### src/rtl/butterfly_lsu.sv
// Load/store unit between MEM and the data-memory bus: lane steering, strobes, load extension,
// valid/ready bus handshake with watchdog. Define LSU_MISALIGN_EXC_EN to trap misaligned accesses.
module butterfly_lsu #(
  parameter int ADDR_W  = 32,
  parameter int RD_W    = 5,
  parameter int TIMEOUT = 64
) (
  input  logic              clk_i,
  input  logic              rst_n_i,
  input  logic              req_valid_i,
  output logic              req_ready_o,
  input  logic              req_we_i,
  input  logic [1:0]        req_size_i,
  input  logic              req_unsigned_i,
  input  logic [ADDR_W-1:0] req_addr_i,
  input  logic [31:0]       req_wdata_i,
  input  logic [RD_W-1:0]   req_rd_i,
  output logic              rsp_valid_o,
  output logic [31:0]       rsp_rdata_o,
  output logic [RD_W-1:0]   rsp_rd_o,
  output logic [1:0]        rsp_err_o,
  output logic              dmem_valid_o,
  output logic              dmem_we_o,
  output logic [ADDR_W-1:0] dmem_addr_o,
  output logic [31:0]       dmem_wdata_o,
  output logic [3:0]        dmem_wstrb_o,
  input  logic [31:0]       dmem_rdata_i,
  input  logic              dmem_ready_i
);

  typedef enum logic [1:0] {S_IDLE, S_BUS, S_RESP} state_e;

  localparam int CW = (TIMEOUT > 1) ? $clog2(TIMEOUT + 1) : 1;
  localparam logic [CW-1:0] TO_VAL = CW'(TIMEOUT);

  localparam logic [1:0] ERR_OK  = 2'b00;
  localparam logic [1:0] ERR_MIS = 2'b01;
  localparam logic [1:0] ERR_TO  = 2'b10;

  state_e              state_q, state_d;
  logic                we_q, we_d;
  logic [1:0]          size_q, size_d;
  logic                uns_q, uns_d;
  logic [1:0]          off_q, off_d;
  logic [ADDR_W-1:0]   addr_q, addr_d;
  logic [31:0]         wdata_q, wdata_d;
  logic [3:0]          wstrb_q, wstrb_d;
  logic [RD_W-1:0]     rd_q, rd_d;
  logic [31:0]         rdata_q, rdata_d;
  logic [1:0]          err_q, err_d;
  logic [CW-1:0]       cnt_q, cnt_d;

  // Request decode: size 11 collapses to word, lane offset follows the access size
  logic [1:0]  eff_size;
  logic [1:0]  eff_off;
  logic [3:0]  strb_c;
  logic [31:0] wdata_c;
  logic        misal;

  always_comb begin
    eff_size = (req_size_i == 2'b11) ? 2'b10 : req_size_i;
    eff_off  = 2'b00;
    strb_c   = 4'b1111;
    wdata_c  = req_wdata_i;
    case (eff_size)
      2'b00: begin
        eff_off = req_addr_i[1:0];
        strb_c  = 4'b0001 << eff_off;
        wdata_c = {4{req_wdata_i[7:0]}};
      end
      2'b01: begin
        eff_off = {req_addr_i[1], 1'b0};
        strb_c  = 4'b0011 << eff_off;
        wdata_c = {2{req_wdata_i[15:0]}};
      end
      default: ;
    endcase
    if (!req_we_i) strb_c = 4'b0000;
  end

`ifdef LSU_MISALIGN_EXC_EN
  assign misal = (req_size_i == 2'b11) ||
                 (req_size_i == 2'b01 && req_addr_i[0]) ||
                 (req_size_i == 2'b10 && req_addr_i[1:0] != 2'b00);
`else
  assign misal = 1'b0;
`endif

  // Load alignment and extension from the live bus word
  logic [31:0] shifted;
  logic [31:0] load_c;

  always_comb begin
    shifted = dmem_rdata_i >> {off_q, 3'b000};
    case (size_q)
      2'b00:   load_c = uns_q ? {24'h0, shifted[7:0]}  : {{24{shifted[7]}}, shifted[7:0]};
      2'b01:   load_c = uns_q ? {16'h0, shifted[15:0]} : {{16{shifted[15]}}, shifted[15:0]};
      default: load_c = dmem_rdata_i;
    endcase
  end

  logic to_hit;
  assign to_hit = (TIMEOUT > 0) && (cnt_q == TO_VAL);

  always_comb begin
    state_d = state_q;
    we_d    = we_q;
    size_d  = size_q;
    uns_d   = uns_q;
    off_d   = off_q;
    addr_d  = addr_q;
    wdata_d = wdata_q;
    wstrb_d = wstrb_q;
    rd_d    = rd_q;
    rdata_d = rdata_q;
    err_d   = err_q;
    cnt_d   = cnt_q;
    case (state_q)
      S_IDLE: begin
        if (req_valid_i) begin
          we_d    = req_we_i;
          size_d  = eff_size;
          uns_d   = req_unsigned_i;
          off_d   = eff_off;
          addr_d  = {req_addr_i[ADDR_W-1:2], 2'b00};
          wdata_d = wdata_c;
          wstrb_d = strb_c;
          rd_d    = req_rd_i;
          rdata_d = 32'h0;
          if (misal) begin
            err_d   = ERR_MIS;
            state_d = S_RESP;
          end else begin
            err_d   = ERR_OK;
            cnt_d   = (TIMEOUT > 0) ? CW'(1) : '0;
            state_d = S_BUS;
          end
        end
      end
      S_BUS: begin
        // Ready in the final watchdog cycle still counts as success
        if (dmem_ready_i) begin
          rdata_d = we_q ? 32'h0 : load_c;
          err_d   = ERR_OK;
          state_d = S_RESP;
        end else if (to_hit) begin
          rdata_d = 32'h0;
          err_d   = ERR_TO;
          state_d = S_RESP;
        end else if (TIMEOUT > 0) begin
          cnt_d = cnt_q + CW'(1);
        end
      end
      S_RESP: begin
        cnt_d   = '0;
        state_d = S_IDLE;
      end
      default: state_d = S_IDLE;
    endcase
  end

  always_ff @(posedge clk_i or negedge rst_n_i) begin
    if (!rst_n_i) begin
      state_q <= S_IDLE;
      we_q    <= 1'b0;
      size_q  <= 2'b00;
      uns_q   <= 1'b0;
      off_q   <= 2'b00;
      addr_q  <= '0;
      wdata_q <= 32'h0;
      wstrb_q <= 4'h0;
      rd_q    <= '0;
      rdata_q <= 32'h0;
      err_q   <= 2'b00;
      cnt_q   <= '0;
    end else begin
      state_q <= state_d;
      we_q    <= we_d;
      size_q  <= size_d;
      uns_q   <= uns_d;
      off_q   <= off_d;
      addr_q  <= addr_d;
      wdata_q <= wdata_d;
      wstrb_q <= wstrb_d;
      rd_q    <= rd_d;
      rdata_q <= rdata_d;
      err_q   <= err_d;
      cnt_q   <= cnt_d;
    end
  end

  logic in_bus, in_rsp;
  assign in_bus = (state_q == S_BUS);
  assign in_rsp = (state_q == S_RESP);

  assign req_ready_o  = (state_q == S_IDLE);
  assign dmem_valid_o = in_bus;
  assign dmem_we_o    = in_bus & we_q;
  assign dmem_addr_o  = in_bus ? addr_q  : '0;
  assign dmem_wdata_o = in_bus ? wdata_q : 32'h0;
  assign dmem_wstrb_o = in_bus ? wstrb_q : 4'h0;
  assign rsp_valid_o  = in_rsp;
  assign rsp_rdata_o  = in_rsp ? rdata_q : 32'h0;
  assign rsp_rd_o     = in_rsp ? rd_q    : '0;
  assign rsp_err_o    = in_rsp ? err_q   : 2'b00;

endmodule

### config.mk
export PLATFORM = ihp-sg13g2
export DESIGN_NAME = butterfly_lsu
export DESIGN_NICKNAME = d
export VERILOG_FILES = /design/src/rtl/butterfly_lsu.sv
export SDC_FILE = /design/constraint.sdc
export NUM_CORES = 1
export LEC_CHECK = 0
export ABC_AREA = 1
export BUFFER_PORTS_ARGS = -buffer_cell sg13g2_buf_2
export CORE_AREA = 22 22 176 217
export DETAILED_ROUTE_END_ITERATION = 6
export DIE_AREA = 0 0 198 239
export PLACE_DENSITY_LB_ADDON = 0.3
export SETUP_SLACK_MARGIN = 0.1
export SYNTH_ARGS = -nofsm -noshare
export SYNTH_HDL_FRONTEND = slang
export SYNTH_SLANG_ARGS = --single-unit
### constraint.sdc
create_clock -name clk_i -period 1.4 [get_ports clk_i]
set_input_delay 0.28 -clock clk_i [delete_from_list [all_inputs] [get_ports clk_i]]
set_output_delay 0.28 -clock clk_i [all_outputs]
set_load 0.01 [all_outputs]
### ihp-sg13g2_excerpts/config.mk
# Excerpt of ihp-sg13g2/config.mk
# A value set with ?= is a default, which the design's own settings replace.
export DONT_USE_CELLS += \
sg13g2_lgcp_1 \
sg13g2_sighold \
sg13g2_slgcp_1 \
sg13g2_dfrbp_2
export IO_PLACER_V ?= Metal2
export IO_PLACER_H ?= Metal3
export MIN_ROUTING_LAYER    ?= Metal2
export MAX_ROUTING_LAYER    ?= Metal5
### ihp-sg13g2_excerpts/tech.lef
# Excerpt of ihp-sg13g2/lef/sg13g2_tech.lef
LAYER Metal1
  TYPE ROUTING ;
  DIRECTION HORIZONTAL ;
  PITCH 0.42 ;
  WIDTH 0.16 ;
END Metal1
LAYER Metal2
  TYPE ROUTING ;
  DIRECTION VERTICAL ;
  PITCH 0.48 ;
  WIDTH 0.20 ;
END Metal2
LAYER Metal3
  TYPE ROUTING ;
  DIRECTION HORIZONTAL ;
  PITCH 0.42 ;
  WIDTH 0.20 ;
END Metal3
LAYER Metal4
  TYPE ROUTING ;
  DIRECTION VERTICAL ;
  PITCH 0.48 ;
  WIDTH 0.20 ;
END Metal4
LAYER Metal5
  TYPE ROUTING ;
  DIRECTION HORIZONTAL ;
  PITCH 0.42 ;
  WIDTH 0.20 ;
END Metal5
# Excerpt of ihp-sg13g2/lef/sg13g2_stdcell.lef
SITE CoreSite
  CLASS CORE ;
  SIZE 0.48 BY 3.78 ;
END CoreSite
### ihp-sg13g2_excerpts/setRC.tcl
# Excerpt of ihp-sg13g2/setRC.tcl
# kohm/um and pF/um, for estimates until the routed wires are extracted.
set_layer_rc -layer Metal2 -resistance 2.53519E-03 -capacitance 1.69121E-04
set_layer_rc -layer Metal3 -resistance 1.54329E-03 -capacitance 1.82832E-04
set_layer_rc -layer Metal4 -resistance 6.31424E-04 -capacitance 1.66454E-04
set_layer_rc -layer Metal5 -resistance 6.84051E-04 -capacitance 8.57431E-05
set_wire_rc -signal -resistance 2.07259E-03 -capacitance 1.73072E-04
set_wire_rc -clock -resistance 2.48603E-03 -capacitance 1.44812E-04
### ihp-sg13g2_excerpts/cells.lib
/* Parts of the Liberty data used for synthesis and timing (excerpt, values as in the source). It
   holds, for a selection of cell families, the type with the most instances after synthesis. It
   also covers part of the worst setup path after layout. Delay tables are given for some arcs of
   that path, cut to the rows and columns near its slews and loads. Everything else is left out. */
/* ihp-sg13g2/lib/sg13g2_stdcell_typ_1p20V_25C.lib */
library (sg13g2_stdcell_typ_1p20V_25C) {
  delay_model : table_lookup;
  capacitive_load_unit (1,pf);
  leakage_power_unit : "1pW";
  time_unit : "1ns";
  voltage_unit : "1V";
  nom_temperature : 25;
  nom_voltage : 1.2;
  operating_conditions (sg13g2_stdcell_typ_1p20V_25C) {
    process : 1;
    temperature : 25;
    voltage : 1.2;
  }
  lu_table_template (TIMING_DELAY_7x7ds1) {
    variable_1 : input_net_transition;
    variable_2 : total_output_net_capacitance;
  }
  cell (sg13g2_buf_8) {
    area : 23.5872;
    pin (X) {
      direction : "output";
      function : "A";
      max_capacitance : 2.4;
      timing () {
        related_pin : "A";
        timing_sense : positive_unate;
        timing_type : combinational;
        cell_fall (TIMING_DELAY_7x7ds1) {
          index_1 ("0.0186, 0.0966");
          index_2 ("0.001, 0.1872");
          values ( \
            "0.0630408, 0.128584", \
            "0.100198, 0.166951" \
          );
        }
      }
    }
    pin (A) {
      direction : "input";
      capacitance : 0.00856578;
      rise_capacitance : 0.00870885;
      fall_capacitance : 0.00842272;
    }
  }
  cell (sg13g2_dfrbpq_1) {
    area : 48.9888;
    cell_leakage_power : 510.516;
    pin (Q) {
      direction : "output";
      function : "IQ";
      max_capacitance : 0.3;
    }
    pin (CLK) {
      direction : "input";
      capacitance : 0.00276968;
      rise_capacitance : 0.00296935;
      fall_capacitance : 0.00253673;
    }
    pin (D) {
      direction : "input";
      capacitance : 0.00141962;
      rise_capacitance : 0.00140953;
      fall_capacitance : 0.00142972;
    }
    pin (RESET_B) {
      direction : "input";
      capacitance : 0.00508666;
      rise_capacitance : 0.00509659;
      fall_capacitance : 0.00507838;
    }
    ff (IQ,IQN) {
      clear : "RESET_B'";
      clocked_on : "CLK";
      next_state : "D";
    }
  }
  cell (sg13g2_dfrbpq_2) {
    area : 50.8032;
    pin (Q) {
      direction : "output";
      function : "IQ";
      max_capacitance : 0.6;
      timing () {
        related_pin : "CLK";
        timing_sense : non_unate;
        timing_type : rising_edge;
        cell_fall (TIMING_DELAY_7x7ds1) {
          index_1 ("0.0186, 0.0966");
          index_2 ("0.001, 0.0468, 0.078");
          values ( \
            "0.166796, 0.229169, 0.264228", \
            "0.204373, 0.266674, 0.301771" \
          );
        }
      }
    }
    pin (CLK) {
      direction : "input";
      capacitance : 0.00277906;
      rise_capacitance : 0.00297907;
      fall_capacitance : 0.00254571;
    }
    pin (D) {
      direction : "input";
      capacitance : 0.00142328;
      rise_capacitance : 0.00141333;
      fall_capacitance : 0.00143324;
    }
    pin (RESET_B) {
      direction : "input";
      capacitance : 0.00513072;
      rise_capacitance : 0.00514108;
      fall_capacitance : 0.00512209;
    }
    ff (IQ,IQN) {
      clear : "RESET_B'";
      clocked_on : "CLK";
      next_state : "D";
    }
  }
  cell (sg13g2_inv_1) {
    area : 5.4432;
    cell_leakage_power : 63.0032;
    pin (Y) {
      direction : "output";
      function : "!(A)";
      max_capacitance : 0.3;
    }
    pin (A) {
      direction : "input";
      capacitance : 0.00286745;
      rise_capacitance : 0.0029192;
      fall_capacitance : 0.00281571;
    }
  }
  cell (sg13g2_inv_4) {
    area : 10.8864;
    pin (Y) {
      direction : "output";
      function : "!(A)";
      max_capacitance : 1.2;
      timing () {
        related_pin : "A";
        timing_sense : negative_unate;
        timing_type : combinational;
        cell_rise (TIMING_DELAY_7x7ds1) {
          index_1 ("0.0186, 0.0966");
          index_2 ("0.001, 0.0936");
          values ( \
            "0.01671, 0.0844096", \
            "0.031066, 0.126824" \
          );
        }
      }
    }
    pin (A) {
      direction : "input";
      capacitance : 0.0112211;
      rise_capacitance : 0.0114223;
      fall_capacitance : 0.0110198;
    }
  }
  cell (sg13g2_nand2_1) {
    area : 7.2576;
    cell_leakage_power : 81.2456;
    pin (Y) {
      direction : "output";
      function : "!(A*B)";
      max_capacitance : 0.3;
    }
    pin (A) {
      direction : "input";
      capacitance : 0.00288593;
      rise_capacitance : 0.00292764;
      fall_capacitance : 0.00284422;
    }
    pin (B) {
      direction : "input";
      capacitance : 0.00297812;
      rise_capacitance : 0.00309603;
      fall_capacitance : 0.0028602;
    }
  }
  cell (sg13g2_nand2_2) {
    area : 10.8864;
    pin (Y) {
      direction : "output";
      function : "!(A*B)";
      max_capacitance : 0.6;
      timing () {
        related_pin : "A";
        timing_sense : negative_unate;
        timing_type : combinational;
        cell_fall (TIMING_DELAY_7x7ds1) {
          index_1 ("0.0186, 0.0966");
          index_2 ("0.001, 0.0468");
          values ( \
            "0.027759, 0.128487", \
            "0.0486642, 0.169885" \
          );
        }
      }
    }
    pin (A) {
      direction : "input";
      capacitance : 0.00559162;
      rise_capacitance : 0.00568422;
      fall_capacitance : 0.00549903;
    }
    pin (B) {
      direction : "input";
      capacitance : 0.00571313;
      rise_capacitance : 0.00595231;
      fall_capacitance : 0.00547395;
    }
  }
  cell (sg13g2_nor2b_1) {
    area : 9.072;
    cell_leakage_power : 130.258;
    pin (Y) {
      direction : "output";
      function : "!(A+!B_N)";
      max_capacitance : 0.3;
      timing () {
        related_pin : "A";
        timing_sense : negative_unate;
        timing_type : combinational;
        cell_rise (TIMING_DELAY_7x7ds1) {
          index_1 ("0.0186, 0.0966");
          index_2 ("0.001, 0.0234");
          values ( \
            "0.035322, 0.168088", \
            "0.0582541, 0.20336" \
          );
        }
      }
    }
    pin (A) {
      direction : "input";
      capacitance : 0.00292348;
      rise_capacitance : 0.00299738;
      fall_capacitance : 0.00284958;
    }
    pin (B_N) {
      direction : "input";
      capacitance : 0.00226593;
      rise_capacitance : 0.00229613;
      fall_capacitance : 0.00223574;
    }
  }
}
======== After elaboration in Yosys (flattened, before gate mapping) ========
Index checks and enable logic that the tools add are counted.
cells by class
  add/sub/neg operators ................... 1
  eq/ne operators ......................... 10
  shift operators ......................... 3
  muxes and demuxes ....................... 30
  bitwise operators ....................... 1
  reductions and logical operators ........ 9
operators by type and width
  kind                   count
  $mux W32               9
  $pmux W32 S2           3
  $shr A32 B5 Y16        1
  $mux W7                3
  $pmux W7 S3            1
  $mux W2                7
  $pmux W2 S2            3
  $mux W4                2
  $pmux W4 S2            1
  $add A7 B1 Y7 const B  1
  $eq A7 B7 Y1 const B   1
  $eq A2 B1 Y1 const B   3
  $logic_not A2 Y1       3
  $ne A2 B2 Y1 const B   3
  $mux W5                1
  $eq A2 B2 Y1 const B   2
  $reduce_and A2 Y1      2
  $reduce_and A4 Y1      1
  $shl A1 B2 Y4 const A  1
  $shl A2 B2 Y4 const A  1
  $ne A3 B3 Y1 const B   1
  $reduce_and A3 Y1      1
  $reduce_bool A3 Y1     1
  $reduce_bool A2 Y1     1
  $and A1 B1 Y1          1
storage, ports and cells
  register bits ........................... 120
  bits of input ports ..................... 109
  output and inout port bits .............. 111
  logic and storage cells ................. 66

======== Logic depth before layout (Yosys ltp) ========
  depth after elaboration ................. 6
  depth in mapped cells ................... 12
  mapped depth without buffers ............ 9

======== Least setup slack after synthesis ========
OpenSTA, ideal clock, no wires.
  path kind ............................... register to output
  from .................................... register state_q[1]
  to ...................................... output rsp_rdata_o[10]
  arrival ................................. 796 ps
  data required time ...................... 1120 ps
  path slack .............................. 324 ps
  stages on the path, launching flop included .. 7
  buffers on the path ..................... 2
  path through ............................ dfrbpq_1 > inv_1 > nor2_1 > inv_1 > buf_2 > buf_1 > nor2b_1
between the ends
  word-level cells in the longest chain between the ends .. 2
ends and longest elaborated chain
  what                      line  text
  start: declaration        40    state_e state_q, state_d;
  start signal: assignment  177   state_q <= state_d;
  $eq A2 B2 Y1              194   assign in_rsp = (state_q == S_RESP);
  named net rsp_valid_o     18    output logic rsp_valid_o,
  $mux W32                  203   assign rsp_rdata_o = in_rsp ? rdata_q : 32'h0;
  end: declaration          19    output logic [31:0] rsp_rdata_o,
The timed path passes the listed nets, and every way through them passes these cells.

======== Final worst setup path ========
  from .................................... register state_q[1]
  to ...................................... output dmem_addr_o[29]
between the ends
  word-level cells in the longest chain between the ends .. 2
ends and longest elaborated chain
  what              line  text
  $eq A2 B1 Y1      193   assign in_bus = (state_q == S_BUS);
  $mux W32          199   assign dmem_addr_o = in_bus ? addr_q : '0;
  end: declaration  24    output logic [ADDR_W-1:0] dmem_addr_o,
Every way passes these cells.

======== Use of the excerpt's cells after synthesis ========
cells by type
  cell type                      count  area of all instances (um2)
  nand2_1                        167    1212.0
  dfrbpq_1                       119    5829.7
  inv_1                          73     397.4
  nor2b_1                        70     635.0
  nand2_2                        14     152.4
  buf_8                          7      165.1
  types not in the excerpt (18)  327    3232.2
  total                          777    11623.8

======== Slew, load and delay along the final worst setup path ========
Extracted parasitics: loads include the wires, and delays are computed at the effective capacitance, not at the whole load.
start of the path
  path kind ............................... register to output
  clock arrival at the launching flip-flop .. 0.3574 ns
arcs
  cell type  timing arc  transitions   input wire delay (ns)  input slew (ns)  load capacitance (pF)  cell delay (ns)
  dfrbpq_2   CLK to Q    rise to fall  0.0000                 0.0221           0.0164                 0.1894
  inv_4      A to Y      fall to rise  0.0003                 0.0380           0.0175                 0.0335
  nand2_2    A to Y      rise to fall  0.0001                 0.0277           0.0305                 0.0962
  buf_2      A to X      fall to fall  0.0002                 0.1015           0.0143                 0.1170
  buf_8      A to X      fall to fall  0.0001                 0.0361           0.0521                 0.0892
  buf_16     A to X      fall to fall  0.0007                 0.0342           0.0396                 0.0773
  nor2b_1    A to Y      fall to rise  0.0006                 0.0236           0.0061                 0.0670
  buf_2      A to X      rise to rise  0.0001                 0.0669           0.0153                 0.1013
at the end point
  arrival ................................. 1.1306 ns
  data required time ...................... 1.1200 ns
  path slack .............................. -0.0106 ns

==> summary.md <==
| Metric | Value |
|---|---|
| Dominant synthesized flop cell | dfrbpq_1 |
| Switching Fraction | 0.2627 |
| Ranking of synthesized cells by area | dfrbpq_1 50%, nand2_1 10%, mux2_1 5.8% |
| List of most frequent post-synthesis cells | 167 x nand2_1, 119 x dfrbpq_1, 73 x inv_1, 70 x nor2b_1, 62 x nor2_1 |
| Total Routing Usage GR | 0.08305 |
| Post-synth cell types | 24 |
| Synthesized cell area | approximately 12,000 um2 |
| TritonCTS clock tree | done |
| Fin crit share | 1.008 |
| Critical Setup Path Class | reg2out |
| Routability Congestion | slightly above 0.6 |
| I/O pins | 220 |
| Area grow syn2layout | 43.17% |
| Synthesized area per cell | roughly 15 um2 |
| Slowest stage cell on the critical path | dfrbpq_2 |
| Reg clk slew, reported paths | ~0.020 ns |
| Worst-case vdd ir drop | roughly 19 mV |
| Seq/Total Area, Yosys | 0.5015 |
| Iteration count of the initial detailed-routing pass | 4 |
| Initial Utilization | 0.3926 |
| Most frequent cell after synthesis | nand2_1 |
| Max Cap Viol | 0 |
| Worst-Margin Slew | around 0.22 ns |
| Required @ worst endpoint | roughly 1.1 ns |
| Max stage delay on crit path | roughly 0.19 ns |
| Worst setup margin | -0.01064 ns |
| Row Count | around 50 |
| Min Tclk post-route | around 1.4 ns |
| Number of antenna diodes | 0 |
| # Taps | 0 |
| Hold WC Path Type | in2reg |
| Metal4 wire len | between 500 and 600 um |
| Run status | finished with violations |
| Metal2 Use GR | 0.1934 |
| Final Non-Filler Cells | roughly 1,100 |
| CTS Sinks | roughly 120 |
| Psw | 0.004765 W |
| Crit path cell chain | inv_4, nand2_2, buf_2, buf_8, buf_16, nor2b_1, buf_2 |
| Die Wd | 198 um |
| First-pass GRT wire length | between 40,000 and 50,000 um |
| Pins Over Slew Limit | 0 |
| Die area | roughly 47,000 um2 |
| Endpoints failing hold | 0 |
| Vias | roughly 6,000 |
| Max-fanout violation count | 1 |
| Clock network fraction of total power | 0.261 |
| Die Span Y | 239 um |
| Port Buffers | approximately 220 |
| RSZ-0062 raised after global routing | true |
| Crit start category | flop |
| Yosys top cell by area | dfrbpq_1 |
| Power Internal | between 0.01 and 0.015 W |
| Gate power share | 0.350 |
| Failing checks | fanout limit, setup timing |
| Metal3 Use GR | 0.1432 |
| Leak | roughly 950 nW |
| Via/cell ratio | around 5.3 |
| Final ANT Viol Nets | 0 |
| Initial DRC Count | around 210 |
| Sequential Power Share | 0.388 |
| Fillers | between 1,500 and 2,000 |
| Hold slack | between 0.09 and 0.1 ns |
| Post-Route WL | roughly 30,000 um |
| Metal4 usage | 0.0004638 |
| H-Tree Depth | 5 |
| Grt ovf | 0 |
| Synth top area share | 0.5015 |
| PD cells | 1090 nW/um2 |
| Busiest grt layer | Metal2 |
| Post-Syn Instances | between 700 and 800 |
| Register bit total from synthesis | 119 |
| Root Driver | buf_8 |
| Clk buf depth | 3 |
| Slew headroom | 0.9113 |
| Average wire per standard cell | 26.78 um |
| Worst-case clock skew | ~0.0078 ns |
| DRC viols | 0 |
| Crit Path Max Fanout | 8 |
| Num CTS Buffers | between 40 and 50 |
| Pin count of the biggest net entering global routing | 17 |
| CP Capture Type | output port |
| DP HPWL | 23,810 um |
| Synth Warn # | 1 |
| Initial antenna violation count | 0 |
| Vias in the first global route | 6,445 |
| Endpoints failing setup | 1 |
| Total power draw | 0.01814 W |
| Fmax | 708.9 MHz |
| Core area | just under 30,000 um2 |
| Most used cell, CP | buf_2 |
| Clock latency on the worst-skew pair | about 0.36 ns |
| Share of cells above drive strength 1 | 0.3763 |
| Placed cell count | roughly 1,100 |
| DR WL Metal3 | around 14,000 um |
| Crit path DAT | around 1.1 ns |
| WL Metal2 | between 15,000 and 20,000 um |
| Fin nets | about 1,200 |
power by group through the flow:
stage               combinational [W]  sequential [W]  clock (W)
detailed placement            0.00496         0.00707          0
global placement              0.00491         0.00706          0
floorplan                     0.00340         0.00691          0
finish                        0.00636         0.00704    0.00474
CTS                           0.00581         0.00705    0.00479
global route                  0.00692         0.00716    0.00497
cell type report:
type                       count  area [um2]  area share
sequential                   119        5833      0.3505
multi-input combinational    530        5104      0.3067
timing repair buffer         337        3689      0.2216
clock buffer                  49        1504     0.09037
inverter                      77       442.7     0.02660
clock inverter                 9       48.99    0.002943
tie                            3       21.77    0.001308
timing repair:
action | CTS | global route
setup endpoints to repair | 106 | 132
hold buffers | 0 | 0
setup buffers | 12 | 4
pin swaps | 1 | 2
resized for setup | 81 | 79
critical path: cells and delay by family (launching register included):
kind          cells  cell delay, ns
buf+inv           5            0.42
flops             1            0.19
simple gates      2            0.17
cell families (layout without fill, tap and decap cells):
group                  Yosys count  in the layout  synth area share
AND/OR/NAND/NOR                384            384            0.2675
buffers and inverters          127            472           0.08289
flip-flops                     119            119            0.5015
AO/OA/AOI/OAI                  109            109           0.08966
multiplexers                    37             37           0.05775
other                            1              3         0.0006244
flip-flops by register name, indices dropped and copies added (netlist names):
register,flops
uns_q,1
wdata_q,32
state_q,2
off_q,2
rd_q,5
addr_q,30
err_q,1
wstrb_q,4
we_q,1
cnt_q,7
rdata_q,32
size_q,2
cell usage in the layout, fill, tap and decap left out:
master and n:
mux2_1 37, and2_1 2, a21oi_1 20, tielo 3, nand3_1 46, nor2_1 36
a22oi_1 28, nor2b_2 49, nand2_2 14, o21ai_1 60, dfrbpq_2 2, nor3_1 1
buf_4 6, inv_1 79, nor2b_1 21, inv_4 3, a21o_1 1, buf_1 66
nand2b_1 16, buf_2 235, inv_2 4, nor2_2 29, nand3b_1 1, nor3_2 2
buf_16 29, nand2_1 167, buf_8 50, dfrbpq_1 117
per-stage QoR:
stage                       util  setup TNS (ns)  cell area, um2  worst slack, ns
after floorplan                -               0           11640           0.3238
after global placement    0.4713               0           13960           0.1332
after detailed placement  0.4713               0           13960           0.1077
after CTS                 0.5463        -0.01692           16180        -0.005068
after global routing      0.5621          -2.450           16640         -0.09358
final                     0.5621        -0.01064           16640         -0.01064
path summary, 6_finish.rpt:
path	end	from	cells after the start	slack, ns
setup / recovery	dmem_addr_o[29]	state_q[1]	7	-0.01
hold / removal	we_q	req_we_i	3	0.09
setup reg to reg	rdata_q[19]	state_q[1]	11	0.17
hold reg to reg	rdata_q[4]	rdata_q[4]	2	0.28
max in group asynchronous	addr_q[21]	rst_n_i	3	0.70
min in group asynchronous	wstrb_q[0]	rst_n_i	2	0.33
layer usage:
metal   vias to the layer above  share of wire
Metal2                     2642           0.50
Metal1                     3256              -
Metal4                        4          0.018
Metal3                      101           0.48
Metal5                        -        0.00053
(Power assumes the default switching activity.)
